## src/rtl/ula_sequencial.sv

```systemverilog
// ula_sequencial: multicycle execution unit (ULA) for the execute stage.
//
// Accepts a 4-bit ula_op from the ALU control decoder plus two operands
// through a start/busy/done handshake. AND, OR, ADD, SUB and SLT finish in
// one cycle. SLL and SRL shift one bit per cycle in a two-state FSM.
//
// Handshake: start is accepted on a rising edge only while busy=0 (FSM idle).
// a, b and ula_op are captured on that edge. done is a one-cycle pulse that
// marks resultado/zero/erro as valid. Outputs hold until the next accept.
// A start while busy=1 is ignored.
//
// Optional feature: define ULA_OVERFLOW_EN to add the registered `overflow`
// output (signed overflow of ADD/SUB).
//
// Ports:
//   clk        system clock, rising edge
//   rst        synchronous active-high reset
//   start      operation request
//   ula_op     operation code (AND 0000, OR 0001, ADD 0010, SUB 0110,
//              SLT 0111, SLL 0011, SRL 0100; all others invalid)
//   a, b       operands; b[SHW-1:0] is the shift amount
//   busy       high while a shift iterates
//   done       one-cycle result-valid pulse
//   resultado  registered result
//   zero       resultado == 0
//   erro       last accepted ula_op was invalid
//   overflow   (ULA_OVERFLOW_EN only) signed overflow of ADD/SUB
module ula_sequencial #(
  parameter int WIDTH = 32,
  parameter int SHW   = 5
) (
  input  logic             clk,
  input  logic             rst,
  input  logic             start,
  input  logic [3:0]       ula_op,
  input  logic [WIDTH-1:0] a,
  input  logic [WIDTH-1:0] b,
  output logic             busy,
  output logic             done,
  output logic [WIDTH-1:0] resultado,
  output logic             zero,
  output logic             erro
`ifdef ULA_OVERFLOW_EN
  ,
  output logic             overflow
`endif
);

  localparam logic [3:0] OP_AND = 4'b0000;
  localparam logic [3:0] OP_OR  = 4'b0001;
  localparam logic [3:0] OP_ADD = 4'b0010;
  localparam logic [3:0] OP_SUB = 4'b0110;
  localparam logic [3:0] OP_SLT = 4'b0111;
  localparam logic [3:0] OP_SLL = 4'b0011;
  localparam logic [3:0] OP_SRL = 4'b0100;

  localparam logic [0:0] OCIOSO  = 1'b0;
  localparam logic [0:0] DESLOCA = 1'b1;

  // FSM state; kept as a named signal so checkers can bind to it.
  logic [0:0]       state;
  logic [WIDTH-1:0] acc;
  logic [SHW-1:0]   cnt;
  logic             dir_left;

  logic [WIDTH-1:0] sum;
  logic [WIDTH-1:0] diff;
  logic [SHW-1:0]   shamt;
  logic [WIDTH-1:0] imm_res;
  logic             imm_err;
  logic             imm_shift;
  logic             slt_bit;
  logic [WIDTH-1:0] acc_next;
  logic             last_step;

  assign sum       = a + b;
  assign diff      = a - b;
  assign shamt     = b[SHW-1:0];
  assign slt_bit   = ($signed(a) < $signed(b));
  assign acc_next  = dir_left ? (acc << 1) : (acc >> 1);
  assign last_step = (cnt == SHW'(1));

`ifdef ULA_OVERFLOW_EN
  logic add_ovf;
  logic sub_ovf;
  logic imm_ovf;

  // Signed overflow: ADD when same-sign operands give a different-sign
  // result; SUB when the operands differ in sign and the result differs from a.
  assign add_ovf = (a[WIDTH-1] == b[WIDTH-1]) && (sum[WIDTH-1] != a[WIDTH-1]);
  assign sub_ovf = (a[WIDTH-1] != b[WIDTH-1]) && (diff[WIDTH-1] != a[WIDTH-1]);
  assign imm_ovf = (ula_op == OP_ADD) ? add_ovf :
                   (ula_op == OP_SUB) ? sub_ovf : 1'b0;
`endif

  // Result of an operation that completes at the accept edge. A shift with
  // shamt=0 also completes immediately and returns a unchanged; only a
  // non-zero shift amount enters the iterating state.
  always_comb begin
    imm_res   = '0;
    imm_err   = 1'b0;
    imm_shift = 1'b0;
    case (ula_op)
      OP_AND:  imm_res = a & b;
      OP_OR:   imm_res = a | b;
      OP_ADD:  imm_res = sum;
      OP_SUB:  imm_res = diff;
      OP_SLT:  imm_res = {{(WIDTH-1){1'b0}}, slt_bit};
      OP_SLL, OP_SRL: begin
        if (shamt == '0) imm_res = a;
        else             imm_shift = 1'b1;
      end
      default: imm_err = 1'b1;
    endcase
  end

  always_ff @(posedge clk) begin
    if (rst) begin
      state     <= OCIOSO;
      busy      <= 1'b0;
      done      <= 1'b0;
      resultado <= '0;
      zero      <= 1'b1;
      erro      <= 1'b0;
      acc       <= '0;
      cnt       <= '0;
      dir_left  <= 1'b0;
`ifdef ULA_OVERFLOW_EN
      overflow  <= 1'b0;
`endif
    end else begin
      done <= 1'b0;
      case (state)
        OCIOSO: begin
          if (start) begin
            if (imm_shift) begin
              acc      <= a;
              cnt      <= shamt;
              dir_left <= (ula_op == OP_SLL);
              state    <= DESLOCA;
              busy     <= 1'b1;
              erro     <= 1'b0;
            end else begin
              resultado <= imm_res;
              zero      <= (imm_res == '0);
              erro      <= imm_err;
              done      <= 1'b1;
`ifdef ULA_OVERFLOW_EN
              overflow  <= imm_ovf;
`endif
            end
          end
        end
        DESLOCA: begin
          // start is deliberately not looked at here: requests during a
          // shift are dropped, not queued.
          acc <= acc_next;
          cnt <= cnt - SHW'(1);
          if (last_step) begin
            resultado <= acc_next;
            zero      <= (acc_next == '0);
            done      <= 1'b1;
            busy      <= 1'b0;
            state     <= OCIOSO;
`ifdef ULA_OVERFLOW_EN
            overflow  <= 1'b0;
`endif
          end
        end
        default: begin
          state <= OCIOSO;
          busy  <= 1'b0;
        end
      endcase
    end
  end

endmodule
```

## config.mk

```make
export PLATFORM = ihp-sg13g2
export DESIGN_NAME = ula_sequencial
export DESIGN_NICKNAME = d
export VERILOG_FILES = /design/src/rtl/ula_sequencial.sv
export SDC_FILE = /design/constraint.sdc
export NUM_CORES = 1
export LEC_CHECK = 0
export ABC_AREA = 0
export BUFFER_PORTS_ARGS = -buffer_cell sg13g2_buf_2
export CORE_MARGIN = 20
export CORE_UTILIZATION = 45
export CTS_BUF_LIST = sg13g2_buf_8
export DETAILED_ROUTE_END_ITERATION = 16
export SKIP_CTS_REPAIR_TIMING = 1
export SYNTH_ARGS = -nofsm -noshare
export SYNTH_HDL_FRONTEND = slang
export SYNTH_SLANG_ARGS = --single-unit
```

## constraint.sdc

```tcl
create_clock -name clk -period 3.57 [get_ports clk]
set_clock_uncertainty 0.05 [all_clocks]
set_input_delay 0.357 -clock clk [delete_from_list [all_inputs] [get_ports clk]]
set_output_delay 0.357 -clock clk [all_outputs]
set_load 0.05 [all_outputs]
```

==> run summary, run 1 <==
Status - finished, violations left
Failing checks - fanout limit
DRT iter0 DRCs - 590
Routed WL - 42840 um
Synthesized netlist cell count - 1392
Post-DP Area - 17450 um^2
Setup-failing EPs final - 0
Count leader, synth - nor2_1
Wire per inst - 27.12 um
Tcrit/Tclk final - 89.57%
Hold/Removal Path Class - in -> reg
PwrDens - 135.8 nW/um^2
Port bufs - 106
Sequential Area - 3674 um^2
GR Util All Layers - 10.38%
Worst Tran Pin Value - 0.4295 ns
Critical path class - in -> reg
Core Footprint - 35210 um^2
Layout fillers - 2233
Post-route insts no fill - 1580
Max-fanout violation count - 1
DIE AREA - 53100 um^2
Fin nets - 1648
Initial antenna violation count - 0
Pre-antenna DRT Iters - 5
FF-to-FF path depth - 13
Final total power - 2.429 mW
Worst-skew pair later-pin latency - 0.23 ns
Worst-path clk slew - 0.03 ns
WP buf/inv - 1
Cell family with most CP delay - compound AO/OA/AOI/OAI gates
HPWL Detailed - 35120 um
Num CTS Buffers - 17
Multi-input logic area - 11040 um^2
DRC viols - 0
Layout Area Growth over Synthesis - 9.562%
Clock sink total - 75
Via density - 6.638
Htree depth - 4
Setup tns final - 0 ns
Clock Path Buffers - 2
Top post-synthesis cells by count - nor2_1 (150), a21oi_1 (143), nand2_1 (143)
Finished layout cell area - 17880 um^2
Peak supply drop - 5614 uV
Post-synthesis sequential area ratio - 22.52%
Worst hold path cell count - 2
Ant. Diodes - 0
Max Cap Viol - 0
CP Data Required Time - 3.62 ns
CTS tree - done
DIE HEIGHT - 230.4 um
Max incr delay on CP - 0.37 ns
Startpoint types - primary input
RSZ-0062 raised after global routing - false
Worst setup EP type - register
Relative slew slack - 82.87%
GRT overflow - 0
Crit path from - a[0]
Warnings, synthesis - 1
Synth area leader - dfrbpq_1
Via count - 10.49k
Max-slew violations - 0
Prevailing post-synth register cell - dfrbpq_1
Seq cells post-synth - 75
CP Max Fanout - 8
DP Cell Count - 1558
Leakage - 1130 nW
Distinct cells, synth - 36
Num rows - 49
Routed Antenna Nets - 0
I/O pin cnt - 107
Starting density of the core - 46.35%
Worst r2r src - state
Cell area after synthesis - 16320 um^2
Arr. time, crit path - 3.25 ns
CP Depth - 16
Root Buffer - buf_8
Die width - 230.4 um
Fin. Hold Viols - 0
Vias in the first global route - 10.12k
# Taps - 0
Min Tclk post-route - 3.198 ns
CP cell instances - buf_2, nand2b_2, a221oi_1, or4_1, a21oi_2, o21ai_1, a221oi_1, o21ai_1, o21ai_1, nand3_1, o21ai_1, a221oi_1, and4_1, nand4_1, or4_1, o21ai_1
Finished Core Util - 50.78%
Synth top area share - 22.52%
Slowest cell on crit path - o21ai_1
Mean Syn Cell Area - 11.72 um^2
Hold Path Origin - rst
Gpl congestion - 0.5314
Share of cells above drive strength 1 - 8.481%
Worst path most repeated cell - o21ai_1
First-pass GRT wire length - 66370 um
Top cells by area, synth - dfrbpq_1 (23%), a21oi_1 (8.0%), o21ai_1 (7.3%)
Largest net degree at the start of global routing - 17
Max Freq - 312.7 MHz
==> routing by layer <==
layer | vias up | GRT usage, % | wire length, um | share of wire (%)
Metal1 | 5256 | - | - | -
Metal2 | 4865 | 25.76 | 21920 | 51
Metal3 | 365 | 16.72 | 19030 | 44
Metal4 | 2 | 0 | 1888 | 4.4
Metal5 | - | 0 | 10 | 0.023
==> state kept, by name, indices dropped and copies added (netlist names) <==
signal	cells
acc	32
busy	1
cnt	5
dir_left	1
done	1
erro	1
resultado	32
state	1
zero	1
==> area by class of cell <==
type	instances	area share, %
clock buffer	17	2.243
clock inverter	5	0.1522
inverter	57	1.745
multi-input combinational	1119	61.73
sequential	75	20.55
tie	75	3.044
timing repair buffer	232	10.53
==> where the power goes <==
group          total (mW)  internal (mW)  switching (mW)
logic               0.646          0.231           0.415
registers            1.19           1.18          0.0135
clock network       0.591          0.350           0.240
==> cells in the final DEF, fill, tap and decap left out, drive strengths merged <==
cell / instances
nand4: 14
tiehi: 75
nor2: 151
xnor2: 22
and3: 9
nand3: 41
nand2: 143
o21ai: 132
or3: 13
inv: 62
a21oi: 145
and2: 51
buf: 249
or2: 19
or4: 7
dfrbpq: 75
nor4: 31
nor2b: 32
mux2: 39
nand2b: 46
a221oi: 65
nand3b: 7
a22oi: 48
nor3: 50
xor2: 23
and4: 7
a21o: 24
==> logic make-up (layout without fill, tap and decap cells) <==
kind of cell              Yosys count  after routing  synth area share [%]
xor gates and xnor gates           45             45                 4.003
muxes                              39             39                 4.337
buffers and inverters             197            311                 9.808
AOI/OAI and AO/OA                 414            414                 26.31
and+or+nand+nor                   621            621                 32.98
other                               1             75               0.04448
DFF                                75             75                 22.52
==> worst paths after layout <==
path	endpoint	slack (ns)
max	zero	0.37
min	resultado[19]	0.23
min reg2reg	resultado[3]	0.24
max reg2reg	zero	1.01
==> stage by stage <==
| step | setup slack (ns) | hold slack, ns |
|---|---|---|
| 2_1_floorplan | 0.7276 | 0.2233 |
| 3_3_place_gp | 0.2685 | 0.2310 |
| 3_5_place_dp | 0.2287 | 0.2318 |
| 4_1_cts | 0.4605 | 0.2137 |
| 5_1_grt | 0.1383 | 0.2126 |
| 6_report | 0.3722 | 0.2315 |
No activity file was read; power rests on OpenSTA's default activity.
==> run 2, diff against run 1 <==
==> constraint.sdc (replaced) <==
create_clock -name clk -period 3.97 [get_ports clk]
set_clock_uncertainty 0.05 [all_clocks]
set_input_delay 0.397 -clock clk [delete_from_list [all_inputs] [get_ports clk]]
set_output_delay 0.397 -clock clk [all_outputs]
set_load 0.05 [all_outputs]
==> run summary, run 2 (same netlist as run 1, synthesis figures left out) <==
Status - finished, violations left (unchanged)
Failing checks - fanout limit (unchanged)
Clock Power Share - 24.3% (about the same)
Metal3 wire len - 19250 um (was 19030 um)
DIE AREA - 53100 um^2 (unchanged)
Root Buffer - buf_8 (unchanged)
# Taps - 0 (unchanged)
RR Endpoint - zero (unchanged)
CP Max Fanout - 7 (was 8)
Min-Delay Endpoint - resultado[10] (was resultado[19])
Slowest cell on crit path - a221oi_1 (was o21ai_1)
Metal4 routed WL - 2229 um (was 1888 um)
Initial antenna violation count - 0 (unchanged)
Hold/Removal Path Class - reg -> reg (was in -> reg)
Routed Antenna Nets - 0 (unchanged)
Ant. Diodes - 0 (unchanged)
DRC viols - 0 (unchanged)
Relative slew slack - 79.00% (was 82.87%)
CP Data Required Time - 4.01 ns (was 3.62 ns)
Reg2Reg Setup Slack - 1.30 ns (was 1.01 ns)
Port bufs - 106 (unchanged)
Max Freq - 293.4 MHz
Arr. time, crit path - 3.45 ns (was 3.25 ns)
Reg power frac - 49.1% (about the same)
Worst r2r src - state (unchanged)
First-pass GRT wire length - 67130 um (was 66370 um)
Worst Tran Pin Value - 0.5266 ns (was 0.4295 ns)
Logic pwr share - 26.6% (about the same)
CP cell instances - buf_2, buf_1, xor2_1, or3_1, or3_1, a21oi_2, o21ai_1, buf_1, a221oi_1, or4_1, nand3_1, a221oi_1, nor3_1, or3_1, mux2_1, or2_1, or4_1, o21ai_1 (was buf_2, nand2b_2, a221oi_1, or4_1, a21oi_2, o21ai_1, a221oi_1, o21ai_1, o21ai_1, nand3_1, o21ai_1, a221oi_1, and4_1, nand4_1, or4_1, o21ai_1)
Layout Area Growth over Synthesis - 8.995% (was 9.562%)
Clock sink total - 75 (unchanged)
Setup tns final - 0 ns (unchanged)
Via count - 10.41k (was 10.49k)
Max incr delay on CP - 0.29 ns (was 0.37 ns)
Fin nets - 1636 (was 1648)
DRT iter0 DRCs - 734 (was 590)
Wire per inst - 27.53 um (was 27.12 um)
DP Cell Count - 1546 (was 1558)
Worst path most repeated cell - or3_1 (was o21ai_1)
Cell family with most CP delay - simple AND/OR/NAND/NOR gates (was compound AO/OA/AOI/OAI gates)
Routed WL - 43160 um (was 42840 um)
PwrDens - 122.7 nW/um^2 (was 135.8 nW/um^2)
Min Tclk post-route - 3.408 ns
Largest net degree at the start of global routing - 17 (unchanged)
Core Footprint - 35210 um^2 (unchanged)
Most frequent cells in the layout - nor2_1 (150), a21oi_1 (143), nand2_1 (143) (unchanged)
FF-to-FF path depth - 13 (unchanged)
Hold Path Origin - resultado[10] (was rst)
Max-fanout violation count - 1 (unchanged)
Share of cells above drive strength 1 - 8.355% (was 8.481%)
GR Util All Layers - 10.55% (was 10.38%)
Finished Core Util - 50.52% (was 50.78%)
Max-slew violations - 0 (unchanged)
Num CTS Buffers - 17 (unchanged)
Htree depth - 4 (unchanged)
Setup-failing EPs final - 0 (unchanged)
Worst-skew pair later-pin latency - 0.23 ns (about the same)
Final total power - 2.182 mW (was 2.429 mW)
Max Cap Viol - 0 (unchanged)
Metal2 WL - 21660 um (was 21920 um)
Gpl congestion - 0.5419 (was 0.5314)
Clock Path Buffers - 2 (unchanged)
Starting density of the core - 46.35% (unchanged)
Psw - 601.0 uW (was 668.1 uW)
Tcrit/Tclk final - 85.84%
GRT overflow - 0 (unchanged)
I/O pin cnt - 107 (unchanged)
RSZ-0062 raised after global routing - false (unchanged)
Biggest regs - acc (32), resultado (32), cnt (5) (unchanged)
Num rows - 49 (unchanged)
Most common cell after layout, fill and taps aside - nor2_1 (unchanged)
Worst setup EP type - register (unchanged)
Die width - 230.4 um (unchanged)
Startpoint types - primary input (unchanged)
Worst hold slack - 0.2443 ns (was 0.2315 ns)
CTS tree - done (unchanged)
Critical path class - in -> reg (unchanged)
HPWL Detailed - 35270 um (was 35120 um)
Sw Share - 27.54% (was 27.51%)
Worst-path clk slew - 0.03 ns (about the same)
Vias in the first global route - 10.08k (was 10.12k)
Pre-antenna DRT Iters - 5 (unchanged)
DIE HEIGHT - 230.4 um (unchanged)
Leakage - 1128 nW (was 1130 nW)
Peak supply drop - 2950 uV (was 5614 uV)
Post-route insts no fill - 1568 (was 1580)
Fin. Hold Viols - 0 (unchanged)
Via density - 6.637 (was 6.638)
Pint - 1.580 mW (was 1.759 mW)
WP buf/inv - 3 (was 1)
Top Metal Used - Metal5 (unchanged)
Worst hold path cell count - 2 (unchanged)
Layout fillers - 2272 (was 2233)
[run 2: cell types whose count changed in the layout (fill, tap and decap cells not counted)]
cell	delta
buf_2	-3
buf_1	-9
[run 2: layout make-up]
type	instances	area [um^2]	area share (%)
multi-input combinational	1119	11040	62.05
sequential	75	3674	20.66
timing repair buffer	220	1791	10.07
tie	75	544.3	3.060
clock buffer	17	401.0	2.254
inverter	57	312.1	1.755
clock inverter	5	27.22	0.1530
[run 2: power by group through the flow]
stage	combinational, mW	sequential, mW	clock (mW)
finish	0.580	1.07	0.531
global route	0.638	1.07	0.574
CTS	0.572	1.07	0.539
detailed placement	0.570	1.08	0
global placement	0.565	1.08	0
floorplan	0.408	1.11	0
[run 2: stage by stage]
stage	instance area (um^2)	worst slack [ns]
2_1_floorplan	16860	1.088
3_3_place_gp	17360	0.4830
3_5_place_dp	17360	0.3769
4_1_cts	17790	0.6113
5_1_grt	17790	0.3495
6_report	17790	0.5622
[run 2: worst max path at each step]
stage                      from   end  slack [ns]  cells past startpoint
after floorplan            a[0]  zero        1.09                     20
after global placement    a[10]  zero        0.48                     17
after detailed placement  a[10]  zero        0.38                     17
after CTS                 a[10]  zero        0.61                     17
after global routing      a[10]  zero        0.35                     17
final                      a[6]  zero        0.56                     18
[run 2: worst min-delay path, delay by kind of cell, from the launching register on]
family,cells,cell delay (ns)
compound gates,1,0.05
flops,1,0.18
simple gates,1,0.03
[run 2: per-layer routing]
metal / up-vias / track usage [%]
Metal2: 4834 / 26.17
Metal4: 3 / 0.3263
Metal3: 351 / 16.75
Metal1: 5219 / -
Metal5: - / 0
==> run 3, diff against run 2 <==
--- a/config.mk
+++ b/config.mk
@@ -9,9 +9,10 @@
 export BUFFER_PORTS_ARGS = -buffer_cell sg13g2_buf_2
 export CORE_MARGIN = 20
 export CORE_UTILIZATION = 45
-export CTS_BUF_LIST = sg13g2_buf_8
+export CTS_BUF_LIST = sg13g2_buf_16
 export DETAILED_ROUTE_END_ITERATION = 16
 export SKIP_CTS_REPAIR_TIMING = 1
+export SKIP_LAST_GASP = 1
 export SYNTH_ARGS = -nofsm -noshare
 export SYNTH_HDL_FRONTEND = slang
 export SYNTH_SLANG_ARGS = --single-unit
==> run summary, run 3 (same netlist as run 1, synthesis figures left out) <==
Fin nets - 1636 (unchanged)
DRC viols - 0 (unchanged)
Num CTS Buffers - 17 (unchanged)
Min Tclk post-route - 3.433 ns (was 3.408 ns)
# Taps - 0 (unchanged)
Peak supply drop - 8772 uV (was 2950 uV)
DIE AREA - 53100 um^2 (unchanged)
Layout fillers - 2231 (was 2272)
Setup tns final - 0 ns (unchanged)
Core Footprint - 35210 um^2 (unchanged)
Top Usage Layer GRT - Metal2 (unchanged)
Post-route insts no fill - 1568 (unchanged)
Pre-CTS WS - 0.3769 ns (unchanged)
Starting density of the core - 46.35% (unchanged)
Most common cell after layout, fill and taps aside - nor2_1 (unchanged)
Via count - 10.44k (was 10.41k)
Vias in the first global route - 10.11k (was 10.08k)
Metal2 global-route usage - 26.32% (was 26.17%)
Worst-path clk slew - 0.02 ns (was 0.03 ns)
Status - finished, violations left (unchanged)
CP Data Required Time - 4.00 ns (was 4.01 ns)
Biggest regs - acc (32), resultado (32), cnt (5) (unchanged)
Worst Setup Slack, final - 0.5373 ns (was 0.5622 ns)
Ant. Diodes - 0 (unchanged)
Tcrit/Tclk final - 86.47% (was 85.84%)
Relative slew slack - 78.94% (was 79.00%)
DIE HEIGHT - 230.4 um (unchanged)
CP Max Fanout - 8 (was 7)
Port bufs - 106 (unchanged)
DRT iter0 DRCs - 706 (was 734)
Worst setup EP type - register (unchanged)
Layout Area Growth over Synthesis - 11.26% (was 8.995%)
CTS tree - done (unchanged)
Arr. time, crit path - 3.46 ns (was 3.45 ns)
HPWL Detailed - 35270 um (unchanged)
Metal3 Usage GRT - 16.68% (was 16.75%)
Worst Tran Pin Value - 0.5281 ns (was 0.5266 ns)
Finished layout cell area - 18160 um^2 (was 17790 um^2)
PwrDens - 139.8 nW/um^2 (was 122.7 nW/um^2)
I/O pin cnt - 107 (unchanged)
Largest net degree at the start of global routing - 17 (unchanged)
Htree depth - 4 (unchanged)
Routed Antenna Nets - 0 (unchanged)
Wire per inst - 27.66 um (was 27.53 um)
GR Util All Layers - 10.56% (was 10.55%)
Routed WL - 43370 um (was 43160 um)
Startpoint types - primary input (unchanged)
First-pass GRT wire length - 67320 um (was 67130 um)
Max Cap Viol - 0 (unchanged)
Fin. Hold Viols - 0 (unchanged)
Root Buffer - buf_16 (was buf_8)
Via density - 6.655 (was 6.637)
Worst-skew pair later-pin latency - 0.22 ns (was 0.23 ns)
Failing checks - fanout limit (unchanged)
Metal4 Use GR - 0.3263% (unchanged)
Clock Path Buffers - 2 (unchanged)
Leakage - 1119 nW (was 1128 nW)
Gpl congestion - 0.5419 (unchanged)
Hold/Removal Path Class - reg -> reg (unchanged)
Max-slew violations - 0 (unchanged)
DP Cell Count - 1546 (unchanged)
Critical path class - in -> reg (unchanged)
Max Freq - 291.3 MHz (was 293.4 MHz)
Max-fanout violation count - 1 (unchanged)
Share of cells above drive strength 1 - 8.355% (unchanged)
Pre-antenna DRT Iters - 5 (unchanged)
Num rows - 49 (unchanged)
Initial antenna violation count - 0 (unchanged)
Final total power - 2.539 mW (was 2.182 mW)
RSZ-0062 raised after global routing - false (unchanged)
GRT overflow - 0 (unchanged)
Post-DP Area - 17360 um^2 (unchanged)
Die width - 230.4 um (unchanged)
Setup-failing EPs final - 0 (unchanged)
Most frequent cells in the layout - nor2_1 (150), a21oi_1 (143), nand2_1 (143) (unchanged)
Clock sink total - 75 (unchanged)
[run 3: changes by cell type in the layout (fill, tap and decap cells not counted)]
cell    delta
buf_8     -17
buf_16    +17
[run 3: path summary, 6_finish.rpt]
check	depth (start not counted)	startpoint	to	slack (ns)
min reg2reg	2	resultado[10]	resultado[10]	0.24
max reg2reg	13	state	zero	1.28
max	17	a[10]	zero	0.54
min	2	resultado[10]	resultado[10]	0.24
[run 3: cell type report]
class | instances | area [um^2] | share of cell area (%)
repair buffers | 220 | 1791 | 9.863
clock buffers | 17 | 771.1 | 4.247
flip-flops and latches | 75 | 3674 | 20.24
tie cells | 75 | 544.3 | 2.998
inverters | 57 | 312.1 | 1.719
multi-input cells | 1119 | 11040 | 60.79
clock inverters | 5 | 27.22 | 0.1499
[run 3: routing by layer]
metal	routed length, um	vias up
Metal5	69	-
Metal4	2247	11
Metal3	19210	359
Metal2	21840	4845
Metal1	-	5220
[run 3: through the flow]
step | hold WS [ns] | util [%]
4_1_cts | 0.2453 | 51.57
2_1_floorplan | 0.2233 | -
3_5_place_dp | 0.2376 | 49.30
3_3_place_gp | 0.2336 | 49.30
6_report | 0.2402 | 51.57
5_1_grt | 0.2575 | 51.57
[run 3: power breakdown]
part	total, mW	internal, mW	switching, mW
clock network	0.886	0.620	0.264
registers	1.07	1.06	0.0118
logic	0.580	0.206	0.375
[run 3: critical path, cell delays in order]
cell and delay, ns:
buf_2 0.06, buf_1 0.15, nand2b_1 0.18, and2_1 0.15, a221oi_1 0.33, a21oi_1 0.17, o21ai_1 0.21, buf_1 0.23
or3_1 0.13, and4_1 0.16, nand4_1 0.13, nor4_1 0.26, and4_1 0.22, and4_1 0.19, nand4_1 0.15, or4_1 0.23
o21ai_1 0.10
